$ cat config.mk
export PLATFORM = asap7
export DESIGN_NAME = arcade_input_mapper
export DESIGN_NICKNAME = d
export VERILOG_FILES = /design/src/rtl/arcade_input_mapper.sv
export SDC_FILE = /design/constraint.sdc
export NUM_CORES = 1
export LEC_CHECK = 0
export ABC_AREA = 1
export BUFFER_PORTS_ARGS = -buffer_cell BUFx3_ASAP7_75t_R
export CORE_UTILIZATION = 63
export CORNER = TC
export DETAILED_ROUTE_END_ITERATION = 7
export PLACE_DENSITY = 0.87
export REMOVE_ABC_BUFFERS = 1
export SLEW_MARGIN = 25
export SYNTH_ARGS = -nofsm -noshare
export SYNTH_HDL_FRONTEND = slang
export SYNTH_SLANG_ARGS = --single-unit
$ cat constraint.sdc
# times in ps, capacitances in fF
create_clock -name clk_sys -period 526 [get_ports clk_sys]
set_clock_uncertainty 5 [all_clocks]
set_input_delay 105.2 -clock clk_sys [delete_from_list [all_inputs] [get_ports clk_sys]]
set_output_delay 105.2 -clock clk_sys [all_outputs]
set_load 2 [all_outputs]
$ cat src/rtl/arcade_input_mapper.sv
// arcade_input_mapper: merges PS/2 held-key state with HPS joysticks, then rotates, SOCD-cleans and coin-stretches per player.
// Optional autofire is compiled in when ARCADE_INPUT_AUTOFIRE_EN is defined.
module arcade_input_mapper #(
  parameter int PLAYERS    = 2,
  parameter int COIN_PULSE = 1200000
`ifdef ARCADE_INPUT_AUTOFIRE_EN
  , parameter int AUTOFIRE_PERIOD = 200000
`endif
) (
  input  logic                  clk_sys,
  input  logic                  RESET_N,
  input  logic [10:0]           ps2_key,
  input  logic [16*PLAYERS-1:0] joystick,
  input  logic [1:0]            rotate,
  input  logic                  socd_en,
`ifdef ARCADE_INPUT_AUTOFIRE_EN
  input  logic [PLAYERS-1:0]    autofire,
`endif
  output logic [7*PLAYERS-1:0]  csjudlr
);

  localparam int KEYS = 15;
  localparam int CW   = $clog2(COIN_PULSE + 1);

  logic            old_toggle;
  logic [KEYS-1:0] key_state;
  logic [KEYS-1:0] key_hit;
  logic [6:0]      key_p0;
  logic [6:0]      key_p1;
  logic            unused_inputs;

  // Key slots: 0-7 player 0 {up,down,left,right,fire_a,fire_b,start,coin}, 8-14 player 1 {up,down,left,right,fire,start,coin}
  always_comb begin
    key_hit = '0;
    case (ps2_key[7:0])
      8'h75: key_hit[0]  = 1'b1;
      8'h72: key_hit[1]  = 1'b1;
      8'h6B: key_hit[2]  = 1'b1;
      8'h74: key_hit[3]  = 1'b1;
      8'h29: key_hit[4]  = 1'b1;
      8'h14: key_hit[5]  = 1'b1;
      8'h05: key_hit[6]  = 1'b1;
      8'h2E: key_hit[7]  = 1'b1;
      8'h2D: key_hit[8]  = 1'b1;
      8'h2B: key_hit[9]  = 1'b1;
      8'h23: key_hit[10] = 1'b1;
      8'h34: key_hit[11] = 1'b1;
      8'h1C: key_hit[12] = 1'b1;
      8'h06: key_hit[13] = 1'b1;
      8'h36: key_hit[14] = 1'b1;
      default: key_hit = '0;
    endcase
  end

  always_ff @(posedge clk_sys or negedge RESET_N) begin
    if (!RESET_N) begin
      old_toggle <= 1'b0;
      key_state  <= '0;
    end else begin
      old_toggle <= ps2_key[10];
      if (ps2_key[10] != old_toggle) begin
        for (int k = 0; k < KEYS; k++) begin
          if (key_hit[k]) key_state[k] <= ps2_key[9];
        end
      end
    end
  end

  // Per-player vectors in output order {coin, start, fire, up, down, left, right}
  assign key_p0 = {key_state[7], key_state[6], key_state[4] | key_state[5],
                   key_state[0], key_state[1], key_state[2], key_state[3]};
  assign key_p1 = {key_state[14], key_state[13], key_state[12],
                   key_state[8], key_state[9], key_state[10], key_state[11]};

  assign unused_inputs = ps2_key[8] ^ (^key_p1);

  for (genvar p = 0; p < PLAYERS; p++) begin : g_player
    logic [15:0]   joy;
    logic [6:0]    keys;
    logic [6:0]    raw;
    logic [3:0]    rot;
    logic [3:0]    clean;
    logic          coin_prev;
    logic [CW-1:0] coin_cnt;
    logic          fire_out;
    logic [6:0]    out_q;
    logic          unused_joy;

    assign joy        = joystick[16*p +: 16];
    assign unused_joy = ^{joy[15:8], joy[6]};

    if (p == 0) begin : g_keys0
      assign keys = key_p0;
    end else if (p == 1) begin : g_keys1
      assign keys = key_p1;
    end else begin : g_keys_none
      assign keys = '0;
    end

    assign raw = keys | {joy[7], joy[5], joy[4], joy[3], joy[2], joy[1], joy[0]};

    // rot/raw low nibble is {up, down, left, right}
    always_comb begin
      rot = raw[3:0];
      case (rotate)
        2'd1:    rot = {raw[1], raw[0], raw[2], raw[3]};
        2'd2:    rot = {raw[0], raw[1], raw[3], raw[2]};
        2'd3:    rot = {raw[2], raw[3], raw[0], raw[1]};
        default: rot = raw[3:0];
      endcase
    end

    assign clean[3:2] = (socd_en && rot[3] && rot[2]) ? 2'b00 : rot[3:2];
    assign clean[1:0] = (socd_en && rot[1] && rot[0]) ? 2'b00 : rot[1:0];

    // Counter only rearms at zero, so edges during a pulse are dropped
    always_ff @(posedge clk_sys or negedge RESET_N) begin
      if (!RESET_N) begin
        coin_prev <= 1'b0;
        coin_cnt  <= '0;
      end else begin
        coin_prev <= raw[6];
        if (coin_cnt != '0) begin
          coin_cnt <= coin_cnt - CW'(1);
        end else if (raw[6] && !coin_prev) begin
          coin_cnt <= CW'(COIN_PULSE);
        end
      end
    end

`ifdef ARCADE_INPUT_AUTOFIRE_EN
    localparam int AW = (AUTOFIRE_PERIOD > 1) ? $clog2(AUTOFIRE_PERIOD) : 1;
    logic [AW-1:0] af_cnt;
    logic          af_on;

    // Phase restarts high whenever fire is released
    always_ff @(posedge clk_sys or negedge RESET_N) begin
      if (!RESET_N) begin
        af_cnt <= AW'(AUTOFIRE_PERIOD - 1);
        af_on  <= 1'b1;
      end else if (!raw[4]) begin
        af_cnt <= AW'(AUTOFIRE_PERIOD - 1);
        af_on  <= 1'b1;
      end else if (af_cnt == '0) begin
        af_cnt <= AW'(AUTOFIRE_PERIOD - 1);
        af_on  <= ~af_on;
      end else begin
        af_cnt <= af_cnt - AW'(1);
      end
    end

    assign fire_out = raw[4] & (~autofire[p] | af_on);
`else
    assign fire_out = raw[4];
`endif

    always_ff @(posedge clk_sys or negedge RESET_N) begin
      if (!RESET_N) begin
        out_q <= '0;
      end else begin
        out_q <= {coin_cnt != '0, raw[5], fire_out, clean};
      end
    end

    assign csjudlr[7*p +: 7] = out_q;
  end

endmodule

==> flow_summary.toml, run 1 <==
[status]
outcome = "finished, final reports clean"

[cts]
numCtsBuffers = 9
cts.sinks = 74
root_buffer = "BUFx2"
cts_setup_buffers = 0
htreeDepth = 3
clock_latency_ps = 67
holdBufCountCts = 0
cts_tree = "built"
clockBufferDepth = 2
cts.clk_slew.worst_paths_ps = 40
cts_resized = 0

[global_route]
grtUsageTotal_pct = 8.56
grt_pass1_wl_microns = 1710
grt_max_degree = 75
grt_pass1_vias = 4101
grt_overflow = 0

[power]
finalPower_mw = 0.283
leakagePower_nw = 57.6
ir_drop_uv = 1390
power_density_mw_per_mm2 = 3720

[drt]
wl_m2_microns = 343
antenna_left = 0
wl_m4_microns = 85
wirelength_microns = 991
dr_total_vias = 4063
drcViolationCount = 0
via_per_inst = 6.09
wire_per_inst_microns = 1.49
dr.pass1.iters = 4
m3_length_microns = 534
drtIter0Drc = 75

[synthesis]
synth_area_leaders = "DFFASRHQNx1, NAND2x1, AO21x1"
ys_types = 34
synth_seq_cells = 74
yosysSeqAreaShare_pct = 43.2
synth_area_sq_um = 65.0
yosys_warnings = 1
yosys.area.top_type = "DFFASRHQNx1"
syn_inst = 462
synth_top_area_share_pct = 43.2
ys_async_sr_fraction_pct = 100
post_synth.cell_area_avg_sq_um = 0.141
synth_ff_type = "DFFASRHQNx1"
ys_top_cells_by_count = "DFFASRHQNx1, NAND2x1, INVx1, AO21x1, NOR2x1"

[placed_design]
gp_congestion = 0.537
hpwl_microns = 760
numPortBuffers = 42
dpl_worst_slack_ps = 236
place_inst = 649

[critical_path]
cp_cell_sequence = "NAND2x2 > NOR2x2 > NAND3x2 > NOR3x2 > AND2x6 > NOR2x2"
crit_path_top_delay_cell = "DFFASRHQNx1"
cp.required_ps = 569
crit_fanout = 10
critical_path_arrival_ps = 343
path_depth = 6
crit_buf_inv = 0
reg2reg_depth = 6
path_delay_family = "simple AND/OR/NAND/NOR gates"
timing_worst_setup_path_type = "reg2reg"
worstSetupStartpointType = "flop"
worstSetupEndpointType = "flop"
reg2reg_slack_ps = 226
max_stage_delay_ps = 80
cp_common_cell = "NOR2x2"

[timing]
drv_slew = 0
finalSetupTns_ps = 0
max_freq_mhz = 3330
tightest_slew_ps = 93.4
final-hold-violation-count = 0
worst_slack_ps = 226
rsz0062_at_grt = "false"
final.period_utilization_pct = 57.1
finalSetupViolations = 0
fin_crit_ps = 300
slew_headroom_pct = 70.8

[floorplan]
num_rows = 37
die_area_sq_um = 148
io_pins = 62
coreArea_sq_um = 101
die_y_microns = 12.2
start_util_pct = 64.4
fp.dieW_microns = 12.2

[finish]
area_growth_pct = 16.9
nNetsFinal = 636
drive_gt1_share_pct = 23.1
fin_util_pct = 75.3
final_cell_count_no_fill = 667
n_antenna_cell = 0

[hold_path]
min_path_type = "in2async"

[job]
drv_cap = 0
==> cells by family after synthesis <==
kind of cell | Yosys count | share of synthesized area (%)
AND/OR/NAND/NOR | 206 | 32.8
AO/OA/AOI/OAI | 84 | 13.5
buffers and inverters | 76 | 5.23
flip-flops | 74 | 43.2
XOR/XNOR | 21 | 5.21
other | 1 | 0.0673
==> flip-flops by register name (all words and copies together) (netlist names) <==
register and cells:
key_state 15, g_player.coin_prev 2, old_toggle 1, g_player.out_q 14, g_player.coin_cnt 42
==> metal layers <==
metal | up-vias | share of wire (%) | track usage, %
M7 | - | 0 | 0
M6 | 0 | 0 | 0
M5 | 0 | 2.7 | 2.36
M4 | 36 | 8.6 | 2.66
M3 | 181 | 54 | 18.7
M2 | 2210 | 35 | 18.1
M1 | 1636 | - | -
==> report_power, final <==
part | switching, mW | internal, mW | leakage [nW] | total [mW]
clock | 0.0613 | 0.0376 | 1.71 | 0.0989
combinational | 0.0267 | 0.0197 | 42.3 | 0.0464
sequential | 0.00384 | 0.133 | 13.5 | 0.137
total | 0.0918 | 0.191 | 57.6 | 0.283
==> area by class of cell <==
class | count | area, sq um
well taps | 74 | 2.16
multi-input cells | 311 | 33.5
inverters | 74 | 3.25
fillers | 507 | 24.9
flip-flops and latches | 74 | 28.1
clock buffers | 11 | 1.06
clock inverters | 5 | 0.423
tie cells | 74 | 3.24
repair buffers | 44 | 4.32
==> worst register-to-register path: cells and delay by family, from the launching register on <==
kind	cells	stage delay [ps]
simple gates	6	198
flops	1	80
==> cells in the final DEF (no fill, tap or decap), drive strengths merged <==
cell type   n
OAI22       1
AO21       41
AND2       12
OA22        5
XNOR2       9
NOR3        3
OR5         1
XOR2       12
AOI22       2
NOR2       60
OAI21      10
OA21        3
DFFASRHQN  74
OR3         9
NAND3       8
AND3       21
AND4        7
BUF        55
NAND2      79
OR2         5
TIEHI      74
INV        79
AOI21      22
OR4         1
==> per-stage QoR <==
step / cell area, sq um / hold slack [ps]
finish: 76.0 / 25.9
floorplan: 68.0 / 48.5
detailed placement: 73.8 / 50.7
global route: 76.0 / 21.4
CTS: 75.3 / 27.5
global placement: 73.8 / 50.7
==> final timing paths <==
kind                                                     startpoint                                   end
worst max-delay path            g_player[0].coin_cnt[0]$_DFFE_PN0P_  g_player[0].coin_cnt[17]$_DFFE_PN0P_
worst min-delay path                                        RESET_N        g_player[0].out_q[4]$_DFF_PN0_
worst max register to register  g_player[0].coin_cnt[0]$_DFFE_PN0P_  g_player[0].coin_cnt[17]$_DFFE_PN0P_
worst min register to register             key_state[6]$_DFFE_PN0P_        g_player[0].out_q[5]$_DFF_PN0_
max in group asynchronous                                   RESET_N  g_player[1].coin_cnt[16]$_DFFE_PN0P_
min in group clk_sys                                    ps2_key[10]                  old_toggle$_DFF_PN0_
Power figures use the tool's default switching activity.
==> run 2, diff against run 1 <==
--- a/config.mk
+++ b/config.mk
@@ -7,10 +7,10 @@
 export LEC_CHECK = 0
 export ABC_AREA = 1
 export BUFFER_PORTS_ARGS = -buffer_cell BUFx3_ASAP7_75t_R
-export CORE_UTILIZATION = 63
+export CORE_UTILIZATION = 59
 export CORNER = TC
 export DETAILED_ROUTE_END_ITERATION = 7
-export PLACE_DENSITY = 0.87
+export PLACE_DENSITY = 0.82
 export REMOVE_ABC_BUFFERS = 1
 export SLEW_MARGIN = 25
 export SYNTH_ARGS = -nofsm -noshare
==> constraint.sdc (replaced) <==
# times in ps, capacitances in fF
create_clock -name clk_sys -period 295 [get_ports clk_sys]
set_clock_uncertainty 5 [all_clocks]
set_input_delay 59 -clock clk_sys [delete_from_list [all_inputs] [get_ports clk_sys]]
set_output_delay 59 -clock clk_sys [all_outputs]
set_load 2 [all_outputs]
==> flow_summary.toml, run 2 (same netlist as run 1, synthesis figures left out) <==
[floorplan]
die_y_microns = 12.5
num_rows = 38
fp.dieW_microns = 12.5
start_util_pct = 60.8
coreArea_sq_um = 107
io_pins = 62
die_area_sq_um = 156

[drt]
dr.pass1.iters = 2
drcViolationCount = 0
wire_per_inst_microns = 1.51
antenna_left = 0
dr_total_vias = 4185
via_per_inst = 6.18
wirelength_microns = 1020
drtIter0Drc = 80

[power]
leakagePower_nw = 58.1
switching_share_pct = 30.4
ir_drop_uv = 2880
power_density_mw_per_mm2 = 6270
p_seq_share_pct = 51.4
power_frac_comb_pct = 17.2
switching_power_mw = 0.145
pwr-share-clk_pct = 31.4
cellInternalPower_mw = 0.332

[cts]
root_buffer = "BUFx2"
cts.clk_slew.worst_paths_ps = 34
cts.sinks = 74
cts_resized = 0
numCtsBuffers = 9
clock_latency_ps = 64
cts_tree = "built"
htreeDepth = 3
clockBufferDepth = 2

[finish]
n_antenna_cell = 0
nNetsFinal = 648
most-common-layout-cells = "NAND2x1, DFFASRHQNx1, TIEHIx1"
regMostFlops = "g_player.coin_cnt"
fin_util_pct = 71.3
largest_reg_flops = 42
area_growth_pct = 17.3
top_regs = "g_player.coin_cnt (42), key_state (15), g_player.out_q (14)"
drive_gt1_share_pct = 24.1

[global_route]
grtUsageTotal_pct = 8.47
grt_pass1_wl_microns = 1710
grt_max_degree = 36
grt_pass1_vias = 4005
grt_overflow = 0

[critical_path]
worstSetupStartpointType = "flop"
cp.required_ps = 335
critical_path_arrival_ps = 326
timing_worst_setup_path_type = "reg2reg"
worstSetupEndpointType = "flop"
crit_fanout = 4

[timing]
final-hold-violation-count = 0
fin_crit_ps = 286
finalSetupTns_ps = 0
finalSetupViolations = 0
tightest_slew_ps = 121
slew_headroom_pct = 62.2
rsz0062_at_grt = "false"
drv_slew = 0
final.period_utilization_pct = 96.9
max_freq_mhz = 3500

[status]
outcome = "finished, final reports clean"

[placed_design]
gp_congestion = 0.555
numPortBuffers = 42
hpwl_microns = 824

[hold_path]
min_path_type = "in2reg"

[job]
drv_cap = 0
==> run 2: changes by cell type in the layout (fill, tap and decap cells not counted) <==
| cell | delta |
|---|---|
| INVx5 | -1 |
| BUFx10 | -1 |
| BUFx16f | -2 |
| BUFx2 | +6 |
| BUFx8 | +1 |
| BUFx6f | +1 |
| INVx3 | -2 |
| BUFx3 | +8 |
| INVx4 | -2 |
==> run 2: final cells by class <==
type / instances / area (sq um)
fill: 565 / 30.7
inverter: 74 / 3.25
tie: 74 / 3.24
sequential: 74 / 28.1
timing repair buffer: 56 / 4.88
multi-input combinational: 311 / 33.5
clock buffer: 12 / 1.11
tap: 76 / 2.22
==> run 2: repair_timing <==
action	4_1_cts	5_1_grt
setup buffers	0	2
endpoints found under the hold margin	16	1
hold buffers	4	1
endpoints found under the setup margin	0	1
==> run 2: worst paths after layout <==
| kind | to | slack (ps) | from | cells past startpoint |
|---|---|---|---|---|
| max reg2reg | g_player[1].coin_cnt[13]$_DFFE_PN0P_ | 9 | g_player[1].coin_cnt[9]$_DFFE_PN0P_ | 7 |
| min | g_player[1].coin_prev$_DFF_PN0_ | 5 | joystick[23] | 3 |
| min in group asynchronous | g_player[0].coin_cnt[9]$_DFFE_PN0P_ | 9 | RESET_N | 2 |
| max in group asynchronous | g_player[1].coin_cnt[15]$_DFFE_PN0P_ | 178 | RESET_N | 3 |
| max | g_player[1].coin_cnt[13]$_DFFE_PN0P_ | 9 | g_player[1].coin_cnt[9]$_DFFE_PN0P_ | 7 |
| min reg2reg | g_player[0].coin_cnt[19]$_DFFE_PN0P_ | 46 | g_player[0].coin_cnt[20]$_DFFE_PN0P_ | 1 |
==> run 2: power by group through the flow <==
stage                     Combinational (mW)  Sequential, mW  Clock, mW
after floorplan                       0.0517           0.252          0
after global placement                0.0796           0.253          0
after detailed placement              0.0808           0.253          0
after CTS                             0.0818           0.245      0.153
after global routing                  0.0870           0.246      0.161
final                                 0.0821           0.245      0.150
==> run 2: worst max-delay path, stage by stage (launching register included) <==
cell and delay, ps:
DFFASRHQNx1 75, NAND2x1 31, NOR2x1 29, INVx1 27, NOR2x2 24, NAND2x1 23
XNOR2x2 40, NOR2x1 11
==> run 2: routing by layer <==
metal / global-route usage, % / vias up / routed length (microns)
M7: 0 / - / 0
M6: 0 / 0 / 0
M5: 1.98 / 0 / 20
M4: 3.48 / 26 / 101
M3: 18.0 / 180 / 548
M2: 17.8 / 2323 / 349
M1: - / 1656 / -
==> run 2: stage by stage <==
step | instance area, sq um | cells | power [mW] | setup WS, ps | hold WS [ps]
2_1_floorplan | 68.0 | 533 | 0.304 | 22.6 | 32.8
3_3_place_gp | 74.6 | 658 | 0.333 | 23.6 | 50.3
3_5_place_dp | 74.6 | 658 | 0.334 | 16.8 | 50.9
4_1_cts | 76.0 | 674 | 0.480 | 8.20 | 0.704
5_1_grt | 76.2 | 677 | 0.494 | 1.08 | 0.285
6_report | 76.2 | 677 | 0.478 | 9.10 | 4.95
==> run 3, diff against run 2 <==
--- a/config.mk
+++ b/config.mk
@@ -7,10 +7,11 @@
 export LEC_CHECK = 0
 export ABC_AREA = 1
 export BUFFER_PORTS_ARGS = -buffer_cell BUFx3_ASAP7_75t_R
+export CORE_ASPECT_RATIO = 1.5
 export CORE_UTILIZATION = 59
 export CORNER = TC
 export DETAILED_ROUTE_END_ITERATION = 7
-export PLACE_DENSITY = 0.82
+export PLACE_DENSITY = 0.83
 export REMOVE_ABC_BUFFERS = 1
 export SLEW_MARGIN = 25
 export SYNTH_ARGS = -nofsm -noshare
==> flow_summary.toml, run 3 (same netlist as run 1, synthesis figures left out) <==
[status]
outcome = "finished, final reports clean"

[floorplan]
coreArea_sq_um = 108
die_area_sq_um = 157
start_util_pct = 60.0
num_rows = 47
fp.dieW_microns = 10.6
die_y_microns = 14.9
io_pins = 62

[timing]
rsz0062_at_grt = "false"
whs_ps = 5.48
drv_slew = 0
final.period_utilization_pct = 95.2
slew_headroom_pct = 62.8
final-hold-violation-count = 0
tightest_slew_ps = 119
finalSetupTns_ps = 0
fin_crit_ps = 281
finalSetupViolations = 0
max_freq_mhz = 3560

[cts]
clockBufferDepth = 2
cts.sinks = 74
clock_latency_ps = 63
cts_tree = "built"
root_buffer = "BUFx4"
cts_resized = 0
numCtsBuffers = 9
htreeDepth = 3
cts.clk_slew.worst_paths_ps = 23

[global_route]
use_m3_pct = 19.0
m2_usage_pct = 15.5
grtUsageTotal_pct = 8.34
grt_pass1_vias = 4089
use_m4_pct = 2.57
grt_max_degree = 37
grt_pass1_wl_microns = 1710
busiest_layer = "M3"
grt_overflow = 0

[drt]
drtIter0Drc = 75
antenna_left = 0
wirelength_microns = 1010
drcViolationCount = 0
wire_per_inst_microns = 1.46
dr_total_vias = 4076
dr.pass1.iters = 3
via_per_inst = 5.87

[critical_path]
worstSetupEndpointType = "flop"
crit_fanout = 7
worstSetupStartpointType = "flop"
critical_path_arrival_ps = 322
cp.required_ps = 336
timing_worst_setup_path_type = "reg2reg"

[power]
switching_power_mw = 0.152
power_frac_comb_pct = 16.0
finalPower_mw = 0.509
power_density_mw_per_mm2 = 6620
ir_drop_uv = 1940
pwr-share-clk_pct = 35.7
switching_share_pct = 29.9
p_seq_share_pct = 48.4
cellInternalPower_mw = 0.357
leakagePower_nw = 58.5

[placed_design]
numPortBuffers = 42
hpwl_microns = 823
gp_congestion = 0.574

[finish]
area_growth_pct = 18.4
top_regs = "g_player.coin_cnt (42), key_state (15), g_player.out_q (14)"
drive_gt1_share_pct = 24.0
regMostFlops = "g_player.coin_cnt"
most-common-layout-cells = "NAND2x1, DFFASRHQNx1, TIEHIx1"
nNetsFinal = 645
largest_reg_flops = 42
n_antenna_cell = 0

[job]
drv_cap = 0

[hold_path]
min_path_type = "in2reg"
-- run 3: cell count changes in the layout (fill, tap and decap cells not counted) --
cell    before  now
BUFx8        1    2
INVx3        0    1
BUFx2       15    3
BUFx4        0    9
INVx4        0    1
BUFx10       1    0
-- run 3: per-stage QoR --
step / cell area [sq um] / utilization [%] / instances / worst slack (ps)
floorplan: 68.0 / - / 533 / 22.6
global placement: 75.3 / 69.5 / 678 / 22.3
detailed placement: 75.3 / 69.5 / 678 / 16.8
CTS: 76.9 / 71.0 / 693 / 16.5
global route: 76.9 / 71.0 / 694 / 5.39
finish: 76.9 / 71.0 / 694 / 14.2
-- run 3: repair_timing --
item                                   in CTS  in global routing
endpoints found under the hold margin       1                 12
setup buffers                               0                  0
hold buffers                                1                  1
-- run 3: metal layers --
layer	wire, microns	up-vias
M1	-	1653
M2	328	2231
M3	575	157
M4	67	35
M5	38	0
M6	0	0
M7	0	-
-- run 3: cell type report --
| class | count | area, sq um |
|---|---|---|
| fill | 551 | 31.3 |
| multi-input combinational | 311 | 33.5 |
| clock inverter | 2 | 0.160 |
| clock buffer | 12 | 1.34 |
| tap | 94 | 2.74 |
| timing repair buffer | 53 | 4.67 |
| inverter | 74 | 3.25 |
| sequential | 74 | 28.1 |
| tie | 74 | 3.24 |
-- run 3: worst max-delay path, cell delays in order, from the launching register on --
cell and delay, ps:
DFFASRHQNx1 81, NAND2x1 32, NOR2x2 24, NAND3x2 26, NOR3x2 32, AND2x6 45, NOR2x2 12
-- run 3: path summary, 6_finish.rpt --
check                                                          from                                   end  slack (ps)  cells after the start
max in group asynchronous                                   RESET_N   g_player[1].coin_cnt[8]$_DFFE_PN0P_         177                      3
worst max-delay path            g_player[0].coin_cnt[4]$_DFFE_PN0P_  g_player[0].coin_cnt[10]$_DFFE_PN0P_          14                      6
worst max register to register  g_player[0].coin_cnt[4]$_DFFE_PN0P_  g_player[0].coin_cnt[10]$_DFFE_PN0P_          14                      6
worst min-delay path                                    joystick[5]        g_player[0].out_q[5]$_DFF_PN0_           5                      3
worst min register to register             key_state[6]$_DFFE_PN0P_        g_player[0].out_q[5]$_DFF_PN0_          48                      1
min in group asynchronous                                   RESET_N  g_player[1].coin_cnt[17]$_DFFE_PN0P_          14                      2
-- run 3: power groups by stage --
stage	clock (mW)	sequential, mW	combinational [mW]
final	0.182	0.246	0.0813
after global routing	0.192	0.247	0.0858
after CTS	0.185	0.246	0.0810
after detailed placement	0	0.253	0.0806
after global placement	0	0.253	0.0794
after floorplan	0	0.252	0.0517
